File: config.mk
export PLATFORM = ihp-sg13g2
export DESIGN_NAME = tcrc_seq
export DESIGN_NICKNAME = d
export VERILOG_FILES = /design/src/rtl/tcrc_pkg.sv /design/src/rtl/tcrc_strobe_gen.sv /design/src/rtl/tcrc_seq.sv
export SDC_FILE = /design/constraint.sdc
export NUM_CORES = 1
export LEC_CHECK = 0
export BUFFER_PORTS_ARGS = -buffer_cell sg13g2_buf_2
export CAP_MARGIN = 30
export CELL_PAD_IN_SITES_DETAIL_PLACEMENT = 0
export CELL_PAD_IN_SITES_GLOBAL_PLACEMENT = 1
export CORE_UTILIZATION = 35
export CTS_BUF_LIST = sg13g2_buf_2
export DETAILED_ROUTE_END_ITERATION = 8
export PLACE_DENSITY = 0.76
export SYNTH_ARGS = -nofsm -noshare
export SYNTH_HDL_FRONTEND = slang
export SYNTH_SLANG_ARGS = --single-unit
File: constraint.sdc
create_clock -name clk_i -period 0.95 [get_ports clk_i]
set_input_delay 0.1425 -clock clk_i [delete_from_list [all_inputs] [get_ports clk_i]]
set_output_delay 0.1425 -clock clk_i [all_outputs]
set_load 0.05 [all_outputs]
File: src/rtl/tcrc_pkg.sv
// Shared definitions for the transmit-CRC sequencer: CRC geometry, state encoding, counter helper.
package tcrc_pkg;

    localparam int unsigned CRC_LEN = 15;
    localparam int unsigned CNT_W   = 4;

    typedef logic [CNT_W-1:0] cnt_t;

    // Counter value at which flush / shift-out is complete.
    localparam cnt_t CNT_LAST = cnt_t'(CRC_LEN);

    localparam logic [2:0] S_IDLE     = 3'd0;
    localparam logic [2:0] S_PRELOAD  = 3'd1;
    localparam logic [2:0] S_CALC     = 3'd2;
    localparam logic [2:0] S_FLUSH    = 3'd3;
    localparam logic [2:0] S_WAIT_CRC = 3'd4;
    localparam logic [2:0] S_SHIFT    = 3'd5;
    localparam logic [2:0] S_DONE     = 3'd6;

    typedef enum logic [2:0] {
        StIdle    = S_IDLE,
        StPreload = S_PRELOAD,
        StCalc    = S_CALC,
        StFlush   = S_FLUSH,
        StWaitCrc = S_WAIT_CRC,
        StShift   = S_SHIFT,
        StDone    = S_DONE
    } seq_state_e;

    // Saturating increment: the counter stops at CRC_LEN and never wraps.
    function automatic cnt_t cnt_inc(input cnt_t c);
        cnt_t r;
        r = (c == CNT_LAST) ? c : c + cnt_t'(1);
        return r;
    endfunction

endpackage

File: src/rtl/tcrc_strobe_gen.sv
// Turns a request into a registered 1-high/1-low strobe for tcrc2, which edge-detects on negedge.
module tcrc_strobe_gen (
    input  logic clk_i,
    input  logic rst_ni,
    input  logic clr_i,
    input  logic req_i,
    output logic strobe_o,
    output logic ready_o
);

    logic strobe_q, strobe_d;

    // A request while the strobe is high is dropped so there is always a low clock between pulses.
    always_comb begin
        strobe_d = 1'b0;
        if (!clr_i && req_i && !strobe_q) begin
            strobe_d = 1'b1;
        end
    end

    always_ff @(posedge clk_i or negedge rst_ni) begin
        if (!rst_ni) begin
            strobe_q <= 1'b0;
        end else begin
            strobe_q <= strobe_d;
        end
    end

    assign strobe_o = strobe_q;
    assign ready_o  = !strobe_q;

endmodule

File: src/rtl/tcrc_seq.sv
// Sequencer for the tcrc2 transmit-CRC register: preload, data steps, zero flush, serial shift-out.
// Optional sticky sequencing checker enabled by defining TCRC_SEQ_ERRCHK_EN.
module tcrc_seq
    import tcrc_pkg::*;
(
    input  logic clk_i,
    input  logic rst_ni,
    input  logic frame_start_i,
    input  logic extended_i,
    input  logic bit_tick_i,
    input  logic stuff_bit_i,
    input  logic data_end_i,
    input  logic crc_field_start_i,
    input  logic abort_i,
    output logic activ_o,
    output logic load_o,
    output logic load_activ_o,
    output logic crc_shft_out_o,
    output logic zerointcrc_o,
    output logic extended_o,
    output logic crc_busy_o,
    output logic crc_done_o,
    output logic crc_seq_err_o
);

    seq_state_e state_q, state_d;
    cnt_t       cnt_q, cnt_d;
    logic       ext_q, ext_d;
    logic       load_q, load_d;
    logic       zero_q, zero_d;
    logic       shft_q, shft_d;
    logic       busy_q, busy_d;
    logic       done_q, done_d;

    logic tick_ok;
    logic act_req, act_rdy, act_strobe;
    logic la_req, la_rdy, la_strobe;

    assign tick_ok = bit_tick_i && !stuff_bit_i;

    always_comb begin
        state_d = state_q;
        cnt_d   = cnt_q;
        ext_d   = ext_q;
        load_d  = 1'b0;
        act_req = 1'b0;
        la_req  = 1'b0;

        unique case (state_q)
            StIdle: begin
                if (frame_start_i) begin
                    state_d = StPreload;
                    ext_d   = extended_i;
                end
            end
            StPreload: begin
                load_d  = 1'b1;
                la_req  = 1'b1;
                state_d = StCalc;
            end
            StCalc: begin
                // A step coinciding with data_end is still issued before the flush starts.
                act_req = tick_ok;
                if (data_end_i) begin
                    state_d = StFlush;
                    cnt_d   = '0;
                end
            end
            StFlush: begin
                if (cnt_q == CNT_LAST) begin
                    state_d = StWaitCrc;
                end else if (act_rdy) begin
                    act_req = 1'b1;
                    cnt_d   = cnt_inc(cnt_q);
                end
            end
            StWaitCrc: begin
                if (crc_field_start_i) begin
                    state_d = StShift;
                    cnt_d   = '0;
                end
            end
            StShift: begin
                if (cnt_q == CNT_LAST) begin
                    state_d = StDone;
                end else if (tick_ok && la_rdy) begin
                    la_req = 1'b1;
                    cnt_d  = cnt_inc(cnt_q);
                end
            end
            StDone: begin
                if (frame_start_i) begin
                    state_d = StPreload;
                    ext_d   = extended_i;
                end else begin
                    state_d = StIdle;
                end
            end
            default: begin
                state_d = StIdle;
            end
        endcase

        if (abort_i) begin
            state_d = StIdle;
            cnt_d   = '0;
            load_d  = 1'b0;
            act_req = 1'b0;
            la_req  = 1'b0;
        end
    end

    // Zero injection only covers clocks that stay inside FLUSH, so a data step issued on the
    // entry edge still sees the real data bit.
    always_comb begin
        zero_d = !((state_q == StFlush) && (state_d == StFlush));
        shft_d = (state_d == StShift);
        busy_d = (state_d != StIdle);
        done_d = (state_d == StDone);
    end

    always_ff @(posedge clk_i or negedge rst_ni) begin
        if (!rst_ni) begin
            state_q <= StIdle;
            cnt_q   <= '0;
            ext_q   <= 1'b0;
            load_q  <= 1'b0;
            zero_q  <= 1'b1;
            shft_q  <= 1'b0;
            busy_q  <= 1'b0;
            done_q  <= 1'b0;
        end else begin
            state_q <= state_d;
            cnt_q   <= cnt_d;
            ext_q   <= ext_d;
            load_q  <= load_d;
            zero_q  <= zero_d;
            shft_q  <= shft_d;
            busy_q  <= busy_d;
            done_q  <= done_d;
        end
    end

    tcrc_strobe_gen u_activ_strobe (
        .clk_i    (clk_i),
        .rst_ni   (rst_ni),
        .clr_i    (abort_i),
        .req_i    (act_req),
        .strobe_o (act_strobe),
        .ready_o  (act_rdy)
    );

    tcrc_strobe_gen u_load_activ_strobe (
        .clk_i    (clk_i),
        .rst_ni   (rst_ni),
        .clr_i    (abort_i),
        .req_i    (la_req),
        .strobe_o (la_strobe),
        .ready_o  (la_rdy)
    );

`ifdef TCRC_SEQ_ERRCHK_EN
    logic err_q, err_d;
    logic err_event;

    assign err_event = (data_end_i && (state_q != StCalc))
                    || (crc_field_start_i && (state_q != StWaitCrc))
                    || (bit_tick_i && (state_q == StFlush));

    // A violation in the same clock as frame_start keeps the flag set.
    always_comb begin
        err_d = err_q;
        if (err_event) begin
            err_d = 1'b1;
        end else if (frame_start_i) begin
            err_d = 1'b0;
        end
        if (abort_i) begin
            err_d = 1'b0;
        end
    end

    always_ff @(posedge clk_i or negedge rst_ni) begin
        if (!rst_ni) begin
            err_q <= 1'b0;
        end else begin
            err_q <= err_d;
        end
    end

    assign crc_seq_err_o = err_q;
`else
    assign crc_seq_err_o = 1'b0;
`endif

    assign activ_o        = act_strobe;
    assign load_o         = load_q;
    assign load_activ_o   = la_strobe;
    assign crc_shft_out_o = shft_q;
    assign zerointcrc_o   = zero_q;
    assign extended_o     = ext_q;
    assign crc_busy_o     = busy_q;
    assign crc_done_o     = done_q;

endmodule

* After elaboration in Yosys (flattened, before gate mapping) *
Index checks and enable logic that the tools add are counted.

word-level totals
  flip-flop bits (word level) = 15
  input bits = 9
  logic and storage cells = 73

operators by class
  add/subtract/negate cells = 1
  eq/ne operators = 16
  multiplexer cells = 28
  reduce and logical (&&, ||, !) cells = 18

operators with widths
  kind                 number
  $mux 4               7
  $pmux 3 s7           1
  $mux 3               6
  $ne 3x3->1 const B   6
  $pmux 4 s4           1
  $eq 3x3->1 const B   5
  $mux 1               11
  $eq 3x2->1 const B   3
  $logic_and 1x1->1    7
  $reduce_and 7->1     1
  $logic_not 1->1      5
  $reduce_bool 5->1    1
  $add 4x1->4 const B  1
  $eq 4x4->1 const B   1
  $pmux 1 s2           2
  $eq 3x1->1 const B   1
  $logic_not 3->1      1
  $reduce_bool 3->1    1
  $reduce_and 2->1     1
  $reduce_or 2->1      1

* Logic depth before layout (Yosys ltp) *
Gate-level depths: netlist (run 1).

  word-level depth = 10
  mapped depth = 7
  mapped depth without buffers = 5

* Modules after synthesis *
From an unflattened synthesis (run 1), not the netlist that was laid out.

unflattened totals
  cells, all modules = 90
  area, all modules = 1545.9 um^2

by module, submodules not included
  module           instances  cells each  area an instance (um^2)  seq. area each (um^2)
  tcrc_seq         1          82          1389.8                   636.9
  tcrc_strobe_gen  2          4           78.0                     49.0

* Worst setup path before layout (run 1) *
No wires, ideal clock.

  path kind = register to register
  from = register cnt_q[0]
  to = register cnt_q[1]
  library setup time = 0.119 ns
  data arrival time = 0.888 ns
  data required time = 0.831 ns
  slack = -0.057 ns
  cell stages (with the launch flop) = 7
  buffers on the path = 1
  clock period less this slack = 1.007 ns
  cell sequence = dfrbpq_1 -> nand4_1 -> nand4_1 -> a22oi_1 -> buf_4 -> and4_1 -> a21o_1

between the ends
  word-level cells in the longest chain between the ends = 5
  elaborated cells on any way between the ends = 11
  classes of those cells = add/sub: 1; eq/ne: 3; mux: 6; reduce/logical: 1

ends and longest elaborated chain
  what                              line                            RTL
  start, declared                   tcrc_seq.sv:27                  cnt_t cnt_q, cnt_d;
  start signal, assigned            tcrc_seq.sv:134                 cnt_q <= cnt_d;
  $add 4x1->4                       tcrc_pkg.sv:33                  r = (c == CNT_LAST) ? c : c + cnt_t'(1);
  $mux 4, on equally long branches  tcrc_seq.sv:86, tcrc_seq.sv:72
  $mux 4, on equally long branches  tcrc_seq.sv:84, tcrc_seq.sv:70
  $pmux 4 s4                        tcrc_seq.sv:49                  unique case (state_q)
  $mux 4                            tcrc_seq.sv:104                 if (abort_i) begin

Parallel ways exist; a longest one is shown, timed or not. The select of a mux whose other input is x is not followed.
A chain may end at the register's enable or synchronous reset.

* Worst setup path in the final report (run 1) *
  from = register state_q[1]
  to = register cnt_q[2]

between the ends
  word-level cells in the longest chain between the ends = 3
  elaborated cells on any way between the ends = 14
  classes of those cells = eq/ne: 10; mux: 2; reduce/logical: 2

ends and longest elaborated chain
  what                                                         line             RTL
  start, declared                                              tcrc_seq.sv:26   seq_state_e state_q, state_d;
  start signal, assigned                                       tcrc_seq.sv:124  state_q <= StIdle;
  start signal, assigned                                       tcrc_seq.sv:133  state_q <= state_d;
  $eq 3x2->1 / $eq 3x3->1 (equally long branches)              tcrc_seq.sv:49
  $ne 3x3->1 (no line) (tied with other cells)                 -
  $reduce_and 7->1 (no line) / $mux 4 (equally long branches)  -

Parallel ways exist; a longest one is shown, timed or not.

==> impl_metrics.yaml, run 1 <==
logic_synthesis:
  synth_simple_gate_area_share_pct: 28.2
  synthesis.nets: 104
  ys_ff_latch: 15
  synth_compound_area_share_pct: 9.52
  synthXorXnorAreaFrac_pct: 0.964
  synth_comb_area_leader: "simple AND/OR/NAND/NOR gates"
  muxShareOfSynthArea_pct: 3.61
  synth_cells: 95
  avgSynthCellArea_um2: 15.9
  ys_warn_count: 1
  synth_area_um2: 1510
  yosysSeqAreaShare_pct: 48.8
  synth.distinct_cells: 25
layout:
  finish.net_count: 162
  final_area_um2: 2030
  area_delta_synth_final_pct: 34.8
  drive_gt1_share_pct: 32.5
  layout_common_cells: "buf_2 (30), buf_1 (30), inv_1 (9), nand2b_1 (8), dfrbpq_2 (8)"
  diodes: 0
sta:
  finalHoldViolCount: 0
  finClkSkew_ps: 11.0
  setup_ws_ps: -84.1
  slew_viol_final: 0
  setup_viol: 4
  whs_ps: 109
  rsz0062_at_grt: "true"
  drv_fanout: 0
  slew_headroom_pct: 94.4
  fmax_ghz: 0.967
  fin_crit_ps: 1030
  finalCritPeriodShare_pct: 109
  worst_slew_pin_slew_ps: 142
die:
  die_w_um: 101
  dieHeight_um: 101
  nWellTaps: 0
  core_area_um2: 3950
  rows: 16
  start_util_pct: 38.1
  ios: 18
  die_area_um2: 10100
critical_path:
  startpoint_type: "flop"
  critPathArrivalTime_ps: 1100
  critPathMaxFanout: 5
  rr_startpoint: "state_q[1]"
  worstPathRequired_ps: 1020
  r2r_slack_ps: -80
  crit_chain: "buf_8 > buf_2 > nand2b_1 > nor2_2 > a22oi_1 > buf_2 > a21oi_1 > nand2b_1"
  max_stage_delay_ps: 220
  r2r_cells: 8
  path_buf_inv: 3
  crit_family: "buffers and inverters"
  end_kind: "flop"
  crit_slowest_cell: "dfrbpq_2"
  path_class: "flop to flop"
  reg2reg_to: "cnt_q[2]"
global_route:
  grt_overflow: 0
  grt_use_total_pct: 4.89
  grt_pass1_vias: 864
  antenna_found_initial: 0
  grt_start_max_net_pins: 9
  grt_pass1_wl_um: 5230
routing:
  dr.pass1.iters: 4
  routedWlPerCell_um: 19.6
  via_count: 826
  drt_iter0_drc: 49
  drtAntennaViolNets: 0
  drc: 0
  metal2_length_um: 1530
  wl_metal3_um: 1430
  avgViaCountPerCell: 5.36
  wl_metal4_um: 56
  finalWirelength_um: 3030
pwr:
  leakagePower_nw: 131
  irDropWorstVdd_v: 0.00384
  power_density_nw_per_um2: 697
  total_power_mw: 1.42
run:
  drv_cap: 0
cts:
  cts_tree: "built"
  cts_sinks: 15
  cts_buffer_depth: 2
  cts_inserted_buffers: 5
  cts_root_buf: "buf_2"
  hold_buffers: 0
  clock_latency_ps: 190
  htree_levels: 2
  clk_pin_slew_ps: 60
status:
  violations: "negative setup slack"
  outcome: "finished, violations left"
hold_path:
  min_from: "abort_i"
  hold-path-endpoint: "crc_busy_o"
  hold_depth: 2
  hp-class: "input pin to flop"
placed_design:
  place_congestion: 0.489
  portBuffers: 16
  dpl.hpwl_um: 2270
  place_area_um2: 1860
## worst max path at each step
stage / from / end / slack, ps / cells past startpoint
CTS: state_q[1] / cnt_q[2] / -90 / 7
finish: state_q[1] / cnt_q[2] / -80 / 8
floorplan: cnt_q[3] / cnt_q[1] / 0.3 / 6
detailed placement: state_q[2] / cnt_q[1] / -90 / 6
global placement: state_q[1] / cnt_q[3] / -30 / 6
global route: state_q[1] / cnt_q[1] / -190 / 8
## metrics by stage
step,util [%],instances,setup WS (ps),setup TNS (ps)
floorplan,-,95,0.330,0
global placement,47.2,140,-27.0,-55.8
detailed placement,47.2,140,-86.6,-302
CTS,51.2,157,-90.8,-300
global route,51.4,154,-186,-677
finish,51.4,154,-84.1,-283
## layer usage
layer,up-vias,share of wire (%),GRT usage (%)
Metal1,450,-,-
Metal4,0,1.9,0
Metal5,-,0,0
Metal3,11,47,7.99
Metal2,365,51,12.1
## cell type report
cell class              instances  area [µm²]
clock buffers                   7        63.5
clock inverters                 1        5.44
fillers                       229        1920
inverters                       8        43.5
multi-input cells              66         682
flip-flops and latches         15         749
tie cells                       1        7.26
repair buffers                 56         479
## flip-flops by register name, summed over array words and instances (netlist names)
name / cells
u_activ_strobe.strobe_o: 1
crc_busy_o: 1
crc_done_o: 1
zerointcrc_o: 1
u_load_activ_strobe.strobe_o: 1
extended_o: 1
cnt_q: 4
state_q: 3
load_o: 1
crc_shft_out_o: 1
## power breakdown
group,internal [mW],switching [mW]
registers,0.888,0.0113
logic,0.100,0.116
clock network,0.147,0.152
total,1.14,0.280
## kinds of logic (layout without fill, tap and decap cells)
group                  Yosys count  count (layout)
flip-flops                      15              15
other                            1               1
multiplexers                     3               3
buffers and inverters           13              72
XOR/XNOR                         1               1
AND/OR/NAND/NOR                 48              48
AO/OA/AOI/OAI                   14              14
## synthesized netlist by cell type
master,n,area [µm²]
inv_1,8,43.5
nor3_1,4,36.3
or2_1,1,9.07
a221oi_1,2,29.0
nor4_1,2,21.8
a21oi_1,6,54.4
and4_1,1,14.5
nand2b_1,9,81.6
nand3b_1,1,12.7
mux2_1,3,54.4
nor2b_1,4,36.3
buf_1,1,7.26
nand3_1,7,63.5
a21o_1,1,12.7
dfrbpq_1,15,735
nor2_1,8,58.1
and2_1,2,18.1
buf_8,2,47.2
nand2_1,7,50.8
a22oi_1,1,10.8
o21ai_1,4,36.3
tielo,1,7.26
buf_4,2,29.0
nand4_1,2,21.8
xor2_1,1,14.5
## what timing repair did
action                     4_1_cts  5_1_grt
pin swaps                        8        4
setup buffers                    9        0
setup endpoints to repair        4       10
gates resized for setup          4        6
Power figures use the tool's default switching activity.
==> inputs of run 2 (changes only) <==
--- a/config.mk
+++ b/config.mk
@@ -9,10 +9,11 @@
 export CAP_MARGIN = 30
 export CELL_PAD_IN_SITES_DETAIL_PLACEMENT = 0
 export CELL_PAD_IN_SITES_GLOBAL_PLACEMENT = 1
-export CORE_UTILIZATION = 35
+export CORE_AREA = 18 18 81 84
 export CTS_BUF_LIST = sg13g2_buf_2
 export DETAILED_ROUTE_END_ITERATION = 8
-export PLACE_DENSITY = 0.76
+export DIE_AREA = 0 0 99 102
+export PLACE_DENSITY = 0.82
 export SYNTH_ARGS = -nofsm -noshare
 export SYNTH_HDL_FRONTEND = slang
 export SYNTH_SLANG_ARGS = --single-unit
==> impl_metrics.yaml, run 2 (synthesis results as in run 1) <==
status:
  outcome: "finished, violations left"
  violations: "negative setup slack"
routing:
  drtAntennaViolNets: 0
  dr.max_layer_used: "Metal4"
  wl_metal3_um: 1250
  metal2_length_um: 1670
  routedWlPerCell_um: 19.7
  via_count: 793
  drt_iter0_drc: 52
  avgViaCountPerCell: 5.29
  finalWirelength_um: 2960
  dr.pass1.iters: 4
  wl_metal4_um: 30
  drc: 0
run:
  drv_cap: 0
sta:
  finalSetupTns_ps: -320
  rsz0062_at_grt: "true"
  slew_headroom_pct: 93.8
  finalCritPeriodShare_pct: 110
  setup_ws_ps: -90.3
  fmax_ghz: 0.961
  finClkSkew_ps: 16.8
  fin_crit_ps: 1040
  setup_viol: 4
  finalHoldViolCount: 0
  slew_viol_final: 0
  worst_slew_pin_slew_ps: 155
  drv_fanout: 0
hold_path:
  hp-class: "input pin to flop"
placed_design:
  place_congestion: 0.485
  portBuffers: 16
  dpl.hpwl_um: 2340
  dp.cells: 140
cts:
  clock_latency_ps: 190
  cts_buffer_depth: 2
  cts_sinks: 15
  cts_inserted_buffers: 5
  cts_root_buf: "buf_2"
  cts_tree: "built"
  clk_pin_slew_ps: 60
  htree_levels: 2
layout:
  utilization_pct: 49.7
  reg_top3: "cnt_q (4), state_q (3)"
  largest-register: "cnt_q"
  final_cells: 150
  layout_commonest_cell: "buf_2"
  largest_reg_flops: 4
  drive_gt1_share_pct: 32.0
  diodes: 0
  layout_common_cells: "buf_2 (29), buf_1 (27), inv_1 (9), nand2b_1 (9), dfrbpq_2 (8)"
  area_delta_synth_final_pct: 32.3
  finish.net_count: 158
global_route:
  grt_start_max_net_pins: 9
  grt_pass1_wl_um: 4840
  grt_pass1_vias: 812
  grt_overflow: 0
  antenna_found_initial: 0
  grt_use_total_pct: 4.45
pwr:
  power_frac_seq_pct: 63.7
  switchingPower_mw: 0.280
  power_density_nw_per_um2: 708
  p_int_mw: 1.13
  p_clk_share_pct: 21.6
  switching_share_pct: 19.8
  irDropWorstVdd_v: 0.00402
  leakagePower_nw: 134
  pwr-share-comb_pct: 14.7
critical_path:
  critPathMaxFanout: 4
  path_class: "flop to flop"
  end_kind: "flop"
  r2r_slack_ps: -90
  worstPathRequired_ps: 1020
  critPathArrivalTime_ps: 1120
  startpoint_type: "flop"
die:
  nWellTaps: 0
  rows: 17
  die_w_um: 99
  ios: 18
  dieHeight_um: 102
  core_area_um2: 4010
  die_area_um2: 10100
  start_util_pct: 37.6
==> run 2: timing repair <==
| action | in CTS | in global routing |
|---|---|---|
| hold endpoints to repair | 0 | 0 |
| pin swaps | 3 | 7 |
| setup endpoints to repair | 5 | 10 |
| hold buffers | 0 | 0 |
| setup buffers | 0 | 4 |
| resized for setup | 5 | 8 |
==> run 2: metrics by stage <==
stage                     cell area [µm²]  total power, mW  setup slack, ps  hold WS [ps]
after floorplan                      1530             1.04            0.330           195
after global placement               1850             1.10            -70.2           257
after detailed placement             1850             1.10            -98.2           266
after CTS                            1940             1.41            -84.3          90.5
after global routing                 1990             1.47             -164          79.7
final                                1990             1.41            -90.3          88.2
==> run 2: power by group through the flow <==
stage               clock network, mW  logic [mW]  registers, mW
floorplan                           0      0.0977          0.940
global placement                    0       0.189          0.909
detailed placement                  0       0.193          0.909
CTS                             0.310       0.200          0.898
global route                    0.345       0.225          0.898
finish                          0.304       0.208          0.898
==> run 2: path summary, 6_finish.rpt <==
kind	start	to	cells past startpoint
max in group asynchronous	rst_ni	crc_busy_o	2
min	abort_i	state_q[2]	2
min reg2reg	u_load_activ_strobe.strobe_o	u_load_activ_strobe.strobe_o	1
min in group asynchronous	rst_ni	cnt_q[3]	1
max reg2reg	cnt_q[0]	cnt_q[1]	7
max	cnt_q[0]	cnt_q[1]	7
==> run 2: metal layers <==
metal / GRT usage [%] / up-vias
Metal1: - / 439
Metal2: 11.3 / 347
Metal3: 6.91 / 7
Metal4: 0 / 0
Metal5: 0 / -
==> run 2: worst max-delay path: stages (launching register included) <==
cell      delay [ps]
dfrbpq_2         190
nand4_1           50
buf_4            100
nand4_1          120
a22oi_1          170
buf_1            110
and4_1           130
a21o_1            70
==> run 2: final cells by class <==
class	count	area, µm²
clock inverter	1	5.44
tie	1	7.26
fill	246	2020
timing repair buffer	52	448
inverter	8	43.5
clock buffer	7	63.5
multi-input combinational	66	675
sequential	15	749
==> inputs of run 3 (changes only) <==
--- a/config.mk
+++ b/config.mk
@@ -13,7 +13,9 @@
 export CTS_BUF_LIST = sg13g2_buf_2
 export DETAILED_ROUTE_END_ITERATION = 8
 export DIE_AREA = 0 0 99 102
+export GPL_TIMING_DRIVEN = 0
 export PLACE_DENSITY = 0.82
+export REMOVE_ABC_BUFFERS = 1
 export SYNTH_ARGS = -nofsm -noshare
 export SYNTH_HDL_FRONTEND = slang
 export SYNTH_SLANG_ARGS = --single-unit
==> impl_metrics.yaml, run 3 (synthesis results as in run 1) <==
status:
  outcome: "finished, violations left"
  violations: "negative setup slack"
cts:
  clock_latency_ps: 190
  cts_root_buf: "buf_2"
  hold_buffers: 0
  clk_pin_slew_ps: 60
  htree_levels: 2
  cts_inserted_buffers: 5
  cts_sinks: 15
  cts_buffer_depth: 2
  cts_tree: "built"
layout:
  reg_top3: "cnt_q (4), state_q (3)"
  largest-register: "cnt_q"
  final_area_um2: 1900
  largest_reg_flops: 4
  multi_input_area_um2: 662
  layout_commonest_cell: "buf_2"
  regArea_um2: 744
  area_delta_synth_final_pct: 26.4
  diodes: 0
  utilization_pct: 47.5
  fillers: 246
  layout_common_cells: "buf_2 (23), buf_1 (17), dfrbpq_1 (10), inv_1 (9), nand2b_1 (9)"
  drive_gt1_share_pct: 28.7
  final_cells: 136
  finish.net_count: 146
critical_path:
  reg2reg_to: "cnt_q[1]"
  critPathArrivalTime_ps: 1130
  startpoint_type: "flop"
  crit_slowest_cell: "dfrbpq_2"
  r2r_cells: 7
  end_kind: "flop"
  max_stage_delay_ps: 200
  critPathMaxFanout: 8
  r2r_slack_ps: -110
  rr_startpoint: "state_q[2]"
  worstPathRequired_ps: 1020
  crit_path_frequent_cell: "buf_8"
  path_class: "flop to flop"
  crit_chain: "buf_8 > nor2b_2 > a221oi_1 > a22oi_1 > buf_8 > and4_1 > a21o_1"
hold_path:
  min_from: "abort_i"
  hold_depth: 2
  hold-path-endpoint: "state_q[1]"
  hp-class: "input pin to flop"
routing:
  finalWirelength_um: 2920
  dr.pass1.iters: 4
  drc: 0
  via_count: 771
  avgViaCountPerCell: 5.67
  drtAntennaViolNets: 0
  drt_iter0_drc: 80
  routedWlPerCell_um: 21.5
pwr:
  irDropWorstVdd_v: 0.00364
  power_density_nw_per_um2: 718
  leakagePower_nw: 140
run:
  drv_cap: 0
sta:
  rsz0062_at_grt: "true"
  finalSetupTns_ps: -300
  drv_fanout: 0
  finalHoldViolCount: 0
  finClkSkew_ps: 12.6
  setup_viol: 4
  fin_crit_ps: 1060
  slew_headroom_pct: 90.0
  finalCritPeriodShare_pct: 112
  fmax_ghz: 0.943
  worst_slew_pin_slew_ps: 250
  slew_viol_final: 0
  setup_ws_ps: -110
global_route:
  grt_pass1_wl_um: 4590
  grt_overflow: 0
  grt_use_total_pct: 4.17
  grt_pass1_vias: 762
  grt_start_max_net_pins: 9
  antenna_found_initial: 0
die:
  ios: 18
  start_util_pct: 37.6
  dieHeight_um: 102
  nWellTaps: 0
  die_w_um: 99
  rows: 17
  core_area_um2: 4010
  die_area_um2: 10100
placed_design:
  dpl.hpwl_um: 1900
  place_congestion: 0.509
  portBuffers: 16
  dp.cells: 113
  post-place-ws_ps: -364
  place_area_um2: 1620
-- run 3: how the worst max path moves through the flow --
| stage | from | end | slack [ps] |
|---|---|---|---|
| finish | state_q[2] | cnt_q[1] | -110 |
| global route | state_q[1] | cnt_q[1] | -180 |
| CTS | state_q[0] | cnt_q[1] | -120 |
| detailed placement | state_q[1] | cnt_q[1] | -360 |
| global placement | state_q[1] | cnt_q[1] | -330 |
| floorplan | state_q[1] | cnt_q[1] | -200 |
-- run 3: what timing repair did --
action,CTS,global route
setup endpoints to repair,4,8
resized for setup,15,6
setup buffers,16,4
pin swaps,10,6
-- run 3: through the flow --
step / total power, mW / hold slack [ps]
3_5_place_dp: 1.08 / 267
4_1_cts: 1.37 / 130
3_3_place_gp: 1.06 / 269
2_1_floorplan: 1.01 / 195
5_1_grt: 1.42 / 138
6_report: 1.37 / 139
-- run 3: layout make-up --
class | count | area share (%)
Clock inverter | 1 | 0.286
Clock buffer | 5 | 2.38
Timing Repair Buffer | 40 | 20.8
Inverter | 8 | 2.29
Tie cell | 1 | 0.381
Multi-Input combinational cell | 66 | 34.8
Sequential cell | 15 | 39.1
-- run 3: critical path: cells and delay by family, from the launching register on --
kind | cells | cell delay [ps]
AND/OR/NAND/NOR | 2 | 150
AO/OA/AOI/OAI | 3 | 400
flip-flops | 1 | 200
buffers and inverters | 2 | 200
-- run 3: routing by layer --
| metal | vias up | track usage, % | wire, µm |
|---|---|---|---|
| Metal1 | 414 | - | - |
| Metal2 | 341 | 11.1 | 1590 |
| Metal3 | 16 | 6.09 | 1260 |
| Metal4 | 0 | 0 | 80 |
| Metal5 | - | 0 | 0 |
-- run 3: report_power, final --
group          internal (mW)  total (mW)  switching, mW
Combinational          0.103       0.217          0.114
Sequential             0.887       0.898         0.0104
Clock                  0.107       0.252          0.144
